<file path="src/rtl/seq_divider.sv">
// seq_divider: multi-cycle restoring divider, one quotient bit per clock.
// Start/done handshake: a request is accepted on any rising edge where
// start==1 and the unit is not busy (IDLE or DONE state); busy is high for
// the whole RUN state; done is a one-cycle pulse in the DONE state, during
// which quotient/remainder/div_by_zero are already valid and a new start
// is accepted back-to-back.
// Optional feature macro: SEQ_DIVIDER_SIGNED_EN (two's-complement mode
// selected per request by signed_mode). Without it signed_mode is ignored.
module seq_divider #(
    parameter int WIDTH = 32
) (
    input  logic             clk,
    input  logic             Reset,
    input  logic             start,
    input  logic [WIDTH-1:0] dividend,
    input  logic [WIDTH-1:0] divisor,
    input  logic             signed_mode,
    output logic             busy,
    output logic             done,
    output logic [WIDTH-1:0] quotient,
    output logic [WIDTH-1:0] remainder,
    output logic             div_by_zero,
    output logic [1:0]       dbg_state
);

    localparam int CNT_W = $clog2(WIDTH + 1);
    localparam logic [CNT_W-1:0] LAST_CNT = CNT_W'(WIDTH);

    localparam logic [1:0] IDLE = 2'd0;
    localparam logic [1:0] RUN  = 2'd1;
    localparam logic [1:0] DONE = 2'd2;

    logic [1:0]       state;
    logic [CNT_W-1:0] cnt_r;
    logic [WIDTH-1:0] dvs_r;
    logic [WIDTH:0]   rem_r;    // extra bit is the carry slot for the trial subtract
    logic [WIDTH-1:0] q_r;      // dividend shifts out, quotient bits shift in
    logic             dbz_r;

    logic             accept;
    logic [WIDTH:0]   shifted;
    logic [WIDTH:0]   trial;
    logic             qbit;
    logic [WIDTH-1:0] a_mag;
    logic [WIDTH-1:0] b_mag;
    logic [WIDTH-1:0] q_fin;
    logic [WIDTH-1:0] r_fin;

`ifdef SEQ_DIVIDER_SIGNED_EN
    logic neg_q_r;
    logic neg_r_r;
    logic a_neg;
    logic b_neg;
`endif

    // Bit WIDTH of rem_r is always zero between steps; only its low bits feed back.
    logic unused_rem_msb;
    assign unused_rem_msb = rem_r[WIDTH];

    assign busy      = (state == RUN);
    assign done      = (state == DONE);
    assign dbg_state = state;
    assign accept    = start && ((state == IDLE) || (state == DONE));

    // One restoring step: shift in the next dividend bit, try subtracting the divisor.
    always_comb begin
        shifted = {rem_r[WIDTH-1:0], q_r[WIDTH-1]};
        trial   = shifted - {1'b0, dvs_r};
        qbit    = ~trial[WIDTH];
    end

    // Operand magnitudes at capture, and sign fix-up of the finished result.
`ifdef SEQ_DIVIDER_SIGNED_EN
    always_comb begin
        a_neg = signed_mode && dividend[WIDTH-1];
        b_neg = signed_mode && divisor[WIDTH-1];
        a_mag = a_neg ? (~dividend + 1'b1) : dividend;
        b_mag = b_neg ? (~divisor + 1'b1) : divisor;
        q_fin = neg_q_r ? (~q_r + 1'b1) : q_r;
        r_fin = neg_r_r ? (~rem_r[WIDTH-1:0] + 1'b1) : rem_r[WIDTH-1:0];
    end
`else
    logic unused_signed_mode;
    assign unused_signed_mode = signed_mode;

    always_comb begin
        a_mag = dividend;
        b_mag = divisor;
        q_fin = q_r;
        r_fin = rem_r[WIDTH-1:0];
    end
`endif

    // Control FSM, datapath registers and registered results.
    always_ff @(posedge clk) begin
        if (!Reset) begin
            state       <= IDLE;
            cnt_r       <= '0;
            dvs_r       <= '0;
            rem_r       <= '0;
            q_r         <= '0;
            dbz_r       <= 1'b0;
            quotient    <= '0;
            remainder   <= '0;
            div_by_zero <= 1'b0;
`ifdef SEQ_DIVIDER_SIGNED_EN
            neg_q_r     <= 1'b0;
            neg_r_r     <= 1'b0;
`endif
        end else begin
            case (state)
                RUN: begin
                    if (dbz_r || (cnt_r == LAST_CNT)) begin
                        state <= DONE;
                        if (dbz_r) begin
                            quotient    <= '1;
                            remainder   <= q_r;   // raw dividend kept for this case
                            div_by_zero <= 1'b1;
                        end else begin
                            quotient    <= q_fin;
                            remainder   <= r_fin;
                            div_by_zero <= 1'b0;
                        end
                    end else begin
                        rem_r <= qbit ? trial : shifted;
                        q_r   <= {q_r[WIDTH-2:0], qbit};
                        cnt_r <= cnt_r + 1'b1;
                    end
                end
                default: begin
                    // IDLE and DONE both accept a new request.
                    if (accept) begin
                        state <= RUN;
                        cnt_r <= '0;
                        dvs_r <= b_mag;
                        rem_r <= '0;
                        dbz_r <= (divisor == '0);
                        q_r   <= (divisor == '0) ? dividend : a_mag;
`ifdef SEQ_DIVIDER_SIGNED_EN
                        neg_q_r <= a_neg ^ b_neg;
                        neg_r_r <= a_neg;
`endif
                    end else begin
                        state <= IDLE;
                    end
                end
            endcase
        end
    end

endmodule
</file>
<file path="config.mk">
export PLATFORM = ihp-sg13g2
export DESIGN_NAME = seq_divider
export DESIGN_NICKNAME = d
export VERILOG_FILES = /design/src/rtl/seq_divider.sv
export SDC_FILE = /design/constraint.sdc
export NUM_CORES = 1
export LEC_CHECK = 0
export ABC_AREA = 1
export ABC_CLOCK_PERIOD_IN_PS = 6750
export BUFFER_PORTS_ARGS = -buffer_cell sg13g2_buf_4
export CORE_MARGIN = 22
export CORE_UTILIZATION = 56
export CTS_CLUSTER_DIAMETER = 120
export DETAILED_ROUTE_END_ITERATION = 6
export PLACE_DENSITY = 0.79
export SETUP_SLACK_MARGIN = 0.02
export SKIP_LAST_GASP = 1
export SYNTH_ARGS = -nofsm -noshare
export SYNTH_HDL_FRONTEND = slang
export SYNTH_SLANG_ARGS = --single-unit
</file>
<file path="constraint.sdc">
create_clock -name clk -period 6.75 [get_ports clk]
set_input_delay 1.35 -clock clk [delete_from_list [all_inputs] [get_ports clk]]
set_output_delay 1.35 -clock clk [all_outputs]
set_load 0.01 [all_outputs]
</file>
==> results of run 1 <==
[worst max-delay path: cells and delay by family, from the launching register on]
kind / cells / cell delay, ns
compound gates: 4 / 0.33
simple gates: 34 / 2.50
flops: 1 / 0.27
buf+inv: 4 / 0.68
[kinds of logic after synthesis]
| group | share of synthesized area, % |
|---|---|
| compound gates | 25.8 |
| xor+xnor | 2.55 |
| buf+inv | 8.87 |
| flops | 47.2 |
| other cells | 0.0411 |
| simple gates | 15.6 |
[cells in the final DEF (no fill, tap or decap), types with 7 or more instances in the layout]
cell and n:
a21oi_1 236, a21oi_2 51, a22oi_1 15, buf_1 112, buf_16 16, buf_4 135
buf_8 33, dfrbpq_1 170, inv_1 78, inv_4 9, nand2_1 107, nand2_2 43
nand2b_1 8, nand3_1 28, nor2_1 53, nor2_2 7, nor2b_1 55, nor4_1 9
o21ai_1 166, tiehi 170, xnor2_1 28
[worst max path at each step]
stage	from	end	slack, ns	depth (start not counted)
3_3_place_gp	q_fin[31]	rem_r[4]	3.03	42
6_report	q_fin[31]	rem_r[5]	2.84	42
3_5_place_dp	q_fin[31]	rem_r[5]	2.88	42
5_1_grt	q_fin[31]	rem_r[8]	2.37	42
4_1_cts	q_fin[31]	rem_r[5]	2.84	42
2_1_floorplan	q_fin[31]	rem_r[24]	3.90	41
[power by group]
group | internal, W | switching [W] | total [W]
clock | 0.000707 | 0.000333 | 0.00104
sequential | 0.00143 | 0.0000409 | 0.00147
combinational | 0.000139 | 0.000236 | 0.000375
[synthesized netlist by cell type (all sizes together)]
master,n
inv,80
nor2b,55
nand2b,10
buf,86
nand4,3
nand2,150
nand3,28
a21oi,287
dfrbpq,170
tiehi,1
a22oi,15
nand3b,2
nor4,9
nor3,3
nor2,60
and2,2
xnor2,28
xor2,3
o21ai,166
[per-layer routing]
metal / wire, um / track usage [%] / vias to the layer above
Metal1: - / - / 4664
Metal3: 14700 / 14.2 / 202
Metal2: 20700 / 27.4 / 3948
Metal5: 0 / 0 / -
Metal4: 1340 / 0.237 / 0
[registers in the layout, summed over array words and instances, names as in the netlist]
register,flops
cnt_r,6
quotient,32
dbg_state,2
rem_r,32
dvs_r,32
q_fin,32
dbz_r,1
remainder,32
div_by_zero,1
[cell type report]
| cell class | count | area share, % |
|---|---|---|
| clock buffer | 49 | 6.79 |
| multi-input combinational | 821 | 35.1 |
| sequential | 170 | 37.6 |
| timing repair buffer | 247 | 12.5 |
| tie | 170 | 5.57 |
| inverter | 80 | 2.21 |
| clock inverter | 10 | 0.246 |
[per-stage QoR]
step	power [W]	utilization [%]	setup WS, ns	hold WS (ns)	cells
detailed placement	0.00185	66.8	2.88	0.293	1488
finish	0.00289	71.9	2.84	0.301	1547
floorplan	0.00180	-	3.90	0.273	1327
global placement	0.00184	66.8	3.03	0.286	1488
global route	0.00300	71.9	2.37	0.320	1547
CTS	0.00290	71.9	2.84	0.300	1547
==> metrics, run 1 <==
arrival time worst endpoint=4.15 ns; R2R Path Start=q_fin[31]; routability congestion estimate=0.532; synthesized area per cell=15.3 sq um; slew of the pin with the lowest slew margin=0.339 ns; Seq/Total Area, Yosys=around 47%; slowest CP cell=dfrbpq_1; leading area contributor after synthesis=dfrbpq_1; total gr overflow=0; routed wire length=~37,000 um; CP dominant cell by count=nand2_2; worst reg2reg path endpoint=rem_r[5]; HP Start=cnt_r[2]; Layout Area Growth over Synthesis=25.4%; worst reg2reg setup slack=about 2.8 ns; FILL cells=1,465; clock skew=between 0.01 and 0.015 ns; failing checks=max-fanout violations; Slew Viols, Final=0; Ant. Diodes=0; first-pass GRT wire length=57,900 um; worst reg-to-reg path cell count=42; HP Class=register to register; top post-synthesis cells by area=dfrbpq_1 (47%), a21oi_1 (12%), o21ai_1 (8.5%); Die W=222 um; die area=49,100 sq um; placed cell area=20,600 sq um; Synth top area share=a little under half; TritonCTS Buffers=just under 50; Starting Density=57.4%; leak pwr=685 nW; VDD IR max=2810 uV; type of element launching the critical path=register; Max Clock Freq=256 MHz; Crit. End Element=register; DR WL/cell=23.7 um; Worst-path clk slew=0.03 ns; period utilization=57.9%; outcome=finished, violations left; Netlist cell types=28; minimum clock period=roughly 3.9 ns; Via Count=8,814; relative slew slack=86.5%; Post-Syn Instances=~1,200; Multi-input gate area=7760 sq um; Crit Path Category=register to register; layout cell share with drive strength beyond 1=19.3%; 1st-iter DRT viols=roughly 480; synthesized area=17,700 sq um; pwr dens=130 nW/um^2; H-tree depth=5; fin area=22,100 sq um; Clock Tree Buf Depth=3; clk sinks=170; CTS resizes=0; tap cells=0; Hold EP=cnt_r[2]; max-fanout violation count=1; postcts setup bufs=0; Worst Hold Depth=2; number of antenna violations at the first check in global routing=0; setup_tns=0 ns; Core Area=30,800 sq um; Synth Register Bits=170; Nets=1,607; crit-path max FO=8; largest net degree at the start of global routing=17; setup violators final=0; register area=8330 sq um; DR DRC count=0; max cap viols=0; first-pass detailed-route iteration total=5; I/O pin total=137; height of the die=between 200 and 250 um; Core Rows=46; Worst Path Required=approximately 7.0 ns; Yosys warnings=1; post-DP HPWL=around 29,000 um; CTS tree=done; crit-path max cell delay=~0.27 ns; Final Hold Fails=0; Root Buffer=buf_8; worst skew pair latency=between 0.3 and 0.4 ns; hold_buf cts=0; RSZ-0062 raised after global routing=false; Routed Antenna Nets=0; GRT Util Overall=10.1%; I/O Buffers=135; vias in the first global route=8,852; DR vias/cell=5.70
(Power assumes the default switching activity.)
==> run 2: changes to the inputs <==
--- a/config.mk
+++ b/config.mk
@@ -5,8 +5,8 @@
 export SDC_FILE = /design/constraint.sdc
 export NUM_CORES = 1
 export LEC_CHECK = 0
-export ABC_AREA = 1
-export ABC_CLOCK_PERIOD_IN_PS = 6750
+export ABC_AREA = 0
+export ABC_CLOCK_PERIOD_IN_PS = 3800
 export BUFFER_PORTS_ARGS = -buffer_cell sg13g2_buf_4
 export CORE_MARGIN = 22
 export CORE_UTILIZATION = 56
==> constraint.sdc (replaced) <==
create_clock -name clk -period 3.8 [get_ports clk]
set_input_delay 0.76 -clock clk [delete_from_list [all_inputs] [get_ports clk]]
set_output_delay 0.76 -clock clk [all_outputs]
set_load 0.01 [all_outputs]
==> run 2 against run 1 <==
Against the previous run: the flow still finishes with violations (max-fanout violations); non-clock buffer count shrank 21; global-route usage down 0.29 points; cell count up 3.2%; combinational power grew to 2.9 times the previous value; maximum frequency up 49%; routed wire length rose by 0.81%; register-to-register slack lost 1.7 ns; largest cell class is now multi-input gates.
==> metrics, run 2 <==
outcome=finished, violations left; failing checks=max-fanout violations; Via Count=8,961; Die W=224 um; worst skew pair latency=0.38 ns; Worst Hold Depth=2; Ant. Diodes=0; layout cell share with drive strength beyond 1=11.7%; type of element launching the critical path=register; post-DP HPWL=roughly 29,000 um; Final Hold Fails=0; Worst-path clk slew=0.03 ns; minimum clock period=~2.6 ns; leading area contributor after synthesis=dfrbpq_1; leak pwr=roughly 700 nW; top post-synthesis cells by area=dfrbpq_1 (46%), a21oi_1 (7.2%), nor2_1 (6.5%); setup violators final=0; first-pass detailed-route iteration total=5; Core Rows=47; GRT Util Overall=roughly a tenth; CTS resizes=0; period utilization=69.1%; FILL cells=1,530; height of the die=224 um; Seq/Total Area, Yosys=46.0%; largest net degree at the start of global routing=17; arrival time worst endpoint=2.87 ns; register area=8330 sq um; Synth top cells by count=dfrbpq_1 (170), nor2_1 (162), nand2_1 (155); Netlist cell types=32; Crit. End Element=register; 1st-iter DRT viols=between 300 and 400; Synth top area share=46.0%; first-pass GRT wire length=58,500 um; Clock Tree Buf Depth=3; routed wire length=about 37,000 um; number of antenna violations at the first check in global routing=0; clk sinks=170; DR vias/cell=5.61; most frequently used flop master after synthesis=dfrbpq_1; fin area=22,600 sq um; total power=around 0.0056 W; vias in the first global route=9,075; RSZ-0062 raised after global routing=false; Multi-input gate area=8590 sq um; routability congestion estimate=0.548; CTS tree=done; postcts setup bufs=0; count leader, synth=dfrbpq_1; relative slew slack=84.2%; TritonCTS Buffers=approximately 50; Yosys warnings=1; worst reg-to-reg path cell count=14; clock skew=between 0.01 and 0.015 ns; hold_buf cts=0; max cap viols=0; Nets=1,656; most frequent cells in the layout=dfrbpq_1 (170), tiehi (170), nor2_1 (162), nand2_1 (155), a21oi_1 (144); Slew Viols, Final=0; crit-path max FO=8; max-fanout violation count=1; slew of the pin with the lowest slew margin=0.397 ns; Layout Area Growth over Synthesis=24.7%; Max Clock Freq=381 MHz; Starting Density=between 50% and 60%; HP Class=register to register; Worst Path Required=around 4 ns; I/O pin total=137; synthesized area=18,100 sq um; VDD IR max=about 5900 uV; Synth Register Bits=170; H-tree depth=5; Core Area=31,900 sq um; Root Buffer=buf_8; I/O Buffers=135; DR DRC count=0; tap cells=0; total gr overflow=0; DR WL/cell=23.2 um; die area=50,100 sq um; Routed Antenna Nets=0; setup_tns=0 ns; Crit Path Category=register to register; Post-Syn Instances=1,250; synthesized area per cell=14.5 sq um; pwr dens=around 250 nW/um^2; placed cell area=21,000 sq um
## run 2: cell count changes after synthesis, moves of 26 or more
cell and change:
nor2_1 +109, a21oi_1 -92, nor3_1 +84, o21ai_1 -71
nand2b_1 +62, a21oi_2 -51, nand2_1 +48, nand2_2 -43
inv_1 -26
## run 2: kinds of logic after synthesis
kind of cell	after synthesis	share of synthesized area [%]
buffers and inverters	150	6.47
DFF	170	46.0
AOI/OAI and AO/OA	262	13.6
and+or+nand+nor	586	26.9
muxes	25	2.51
xor gates and xnor gates	56	4.49
other	1	0.0401
## run 2: power breakdown
group / internal (W) / switching, W
Combinational: 0.000481 / 0.000601
Sequential: 0.00256 / 0.000102
Clock: 0.00126 / 0.000602
Total: 0.00430 / 0.00130
## run 2: layout make-up
cell class,count,share of cell area [%]
timing repair buffer,226,11.6
multi-input combinational,929,38.1
sequential,170,36.9
inverter,42,1.01
tie,170,5.47
clock inverter,10,0.241
clock buffer,49,6.67
## run 2: metrics by stage
| step | utilization (%) | hold slack [ns] | setup slack [ns] | cells |
|---|---|---|---|---|
| 2_1_floorplan | - | 0.262 | 1.85 | 1419 |
| 3_3_place_gp | 65.9 | 0.271 | 1.26 | 1537 |
| 3_5_place_dp | 65.9 | 0.277 | 1.21 | 1537 |
| 4_1_cts | 70.7 | 0.284 | 1.20 | 1596 |
| 5_1_grt | 70.7 | 0.295 | 0.941 | 1596 |
| 6_report | 70.7 | 0.285 | 1.17 | 1596 |
## run 2: per-layer routing
layer	vias to the layer above	wire length, um	track usage (%)
Metal5	-	0	0
Metal4	0	803	0
Metal2	4006	19200	24.0
Metal1	4795	-	-
Metal3	160	17000	16.1
## run 2: path summary, 6_finish.rpt
check | start | end | slack, ns
hold reg to reg | rem_r[30] | rem_r[30] | 0.29
setup reg to reg | rem_r[5] | rem_r[7] | 1.17
hold / removal | rem_r[30] | rem_r[30] | 0.29
setup / recovery | rem_r[5] | rem_r[7] | 1.17
## run 2: critical path: stages, from the launching register on
cell	delay [ns]
dfrbpq_1	0.26
nor2b_1	0.13
o21ai_1	0.13
a221oi_1	0.10
o21ai_1	0.21
a21oi_1	0.11
nand3b_1	0.31
o21ai_1	0.19
o21ai_1	0.15
xnor2_1	0.24
buf_1	0.20
buf_1	0.18
nor3_1	0.08
xnor2_1	0.10
o21ai_1	0.08
==> run 3: changes to the inputs <==
--- a/config.mk
+++ b/config.mk
@@ -6,13 +6,13 @@
 export NUM_CORES = 1
 export LEC_CHECK = 0
 export ABC_AREA = 0
-export ABC_CLOCK_PERIOD_IN_PS = 3800
+export ABC_CLOCK_PERIOD_IN_PS = 2400
 export BUFFER_PORTS_ARGS = -buffer_cell sg13g2_buf_4
 export CORE_MARGIN = 22
-export CORE_UTILIZATION = 56
+export CORE_UTILIZATION = 53
 export CTS_CLUSTER_DIAMETER = 120
 export DETAILED_ROUTE_END_ITERATION = 6
-export PLACE_DENSITY = 0.79
+export PLACE_DENSITY = 0.78
 export SETUP_SLACK_MARGIN = 0.02
 export SKIP_LAST_GASP = 1
 export SYNTH_ARGS = -nofsm -noshare
==> constraint.sdc (replaced) <==
create_clock -name clk -period 2.4 [get_ports clk]
set_input_delay 0.48 -clock clk [delete_from_list [all_inputs] [get_ports clk]]
set_output_delay 0.48 -clock clk [all_outputs]
set_load 0.01 [all_outputs]
==> run 3 against run 2 <==
Against the previous run: the flow still finishes with violations (max-fanout violations); clock power increased by 58%; highest routed layer unchanged; global-route usage down 0.22 points; worst setup slack worse by 0.96 ns; register-to-register slack lost 0.96 ns; sequential cell count stayed put.
==> metrics, run 3 (synthesized netlist as in run 2, its figures left out) <==
HP Start=quotient[0]; Max Clock Freq=458 MHz; Die W=229 um; Ant. Diodes=0; number of antenna violations at the first check in global routing=0; vias in the first global route=between 9,000 and 10,000; GR peak layer=Metal2; type of element launching the critical path=register; worst hold margin=0.287 ns; largest net degree at the start of global routing=17; GR Util Metal3=between 10% and 20%; first-pass GRT wire length=58,500 um; H-tree depth=5; Root Buffer=buf_8; setup violators final=0; FILL cells=1,663; Crit Path Category=register to register; hold_buf cts=0; routed wire length=37,700 um; HP Class=register to register; commonest non-fill, non-tap cell in the layout=tiehi; outcome=finished, violations left; relative slew slack=a little over four fifths; I/O pin total=137; slew of the pin with the lowest slew margin=0.413 ns; I/O Buffers=135; R2R Path Start=rem_r[9]; worst setup path startpoint=rem_r[9]; Clock Tree Buf Depth=3; VDD IR max=18,400 uV; final design utilization=68.2%; arrival time worst endpoint=2.42 ns; worst skew pair latency=~0.38 ns; clk sinks=170; Slew Viols, Final=0; Nets=about 1,700; DR DRC count=0; Core Rows=48; max-fanout violation count=1; failing checks=max-fanout violations; first-pass detailed-route iteration total=5; post-DP HPWL=about 30,000 um; period utilization=90.9%; pwr dens=395 nW/um^2; tap cells=0; minimum clock period=around 2.2 ns; max cap viols=0; fin cells=1,621; total gr overflow=0; DR WL/cell=approximately 23 um; crit-path max FO=8; Layout Area Growth over Synthesis=26.0%; Routed Antenna Nets=0; Core Area=33,400 sq um; leak pwr=roughly 800 nW; most frequent cells in the layout=tiehi (170), dfrbpq_1 (168), nor2_1 (162), nand2_1 (155), a21oi_1 (144); TritonCTS Buffers=49; DR vias/cell=5.54; die area=about 52,000 sq um; Final Hold Fails=0; Via Count=~9,000; layout cell share with drive strength beyond 1=12.3%; Placed Instances=~1,600; Metal2 usage=23.0%; CTS tree=done; Multi-input gate area=approximately 8600 sq um; Starting Density=54.1%; 1st-iter DRT viols=437; Crit. End Element=register; Worst-path clk slew=0.03 ns; GRT Util Overall=9.57%; Metal4 GRT Util=0%; register area=8330 sq um; clock skew=0.0217 ns; Worst Path Required=2.63 ns; height of the die=between 200 and 250 um; routability congestion estimate=0.518
[run 3: cell count changes in the layout (fill, tap and decap cells not counted)]
cell,change
buf_2,+8
nor4_2,+1
buf_1,+14
nor4_1,-1
dfrbpq_1,-2
buf_4,+1
buf_8,+2
dfrbpq_2,+2
[run 3: worst max-delay path, stage by stage (launching register included)]
cell	delay, ns
dfrbpq_1	0.21
nand2b_1	0.12
nand4_1	0.16
nor4_1	0.20
nand3_1	0.13
buf_4	0.11
a21oi_1	0.08
nand3b_1	0.10
o21ai_1	0.07
o21ai_1	0.14
xnor2_1	0.18
buf_8	0.13
buf_8	0.08
nor3_1	0.13
xnor2_1	0.09
o21ai_1	0.11
[run 3: power breakdown]
group,internal (W),switching [W]
sequential,0.00406,0.000141
clock,0.00199,0.000938
combinational,0.000870,0.00101
total,0.00692,0.00208
[run 3: cell type report]
class | instances | share of cell area, %
Tie cell | 170 | 5.41
Timing Repair Buffer | 251 | 12.5
Sequential cell | 170 | 36.5
Inverter | 42 | 1.00
Multi-Input combinational cell | 929 | 37.7
Clock inverter | 10 | 0.239
Clock buffer | 49 | 6.59
[run 3: per-layer routing]
layer	share of wire [%]	wire length, um
Metal4	2.4	900
Metal5	0	0
Metal2	51	19300
Metal3	46	17400
[run 3: path summary, 6_finish.rpt]
kind	to	slack (ns)	cells after the start
worst min-delay path	quotient[0]	0.29	2
worst min register to register	quotient[0]	0.29	2
worst max-delay path	rem_r[6]	0.22	15
worst max register to register	rem_r[6]	0.22	15
[run 3: timing repair]
item                                    CTS  global route
gates resized for setup                   0             5
setup buffers                             0             2
endpoints found under the hold margin     0             0
endpoints found under the setup margin    0            27
[run 3: through the flow]
stage / worst slack (ns) / power, W / TNS [ns] / area [sq um]
after floorplan: 0.453 / 0.00572 / 0 / 19300
after global placement: 0.220 / 0.00601 / 0 / 21200
after detailed placement: 0.180 / 0.00605 / 0 / 21200
after CTS: 0.154 / 0.00899 / 0 / 22800
after global routing: -0.0111 / 0.00938 / -0.0111 / 22800
final: 0.217 / 0.00900 / 0 / 22800
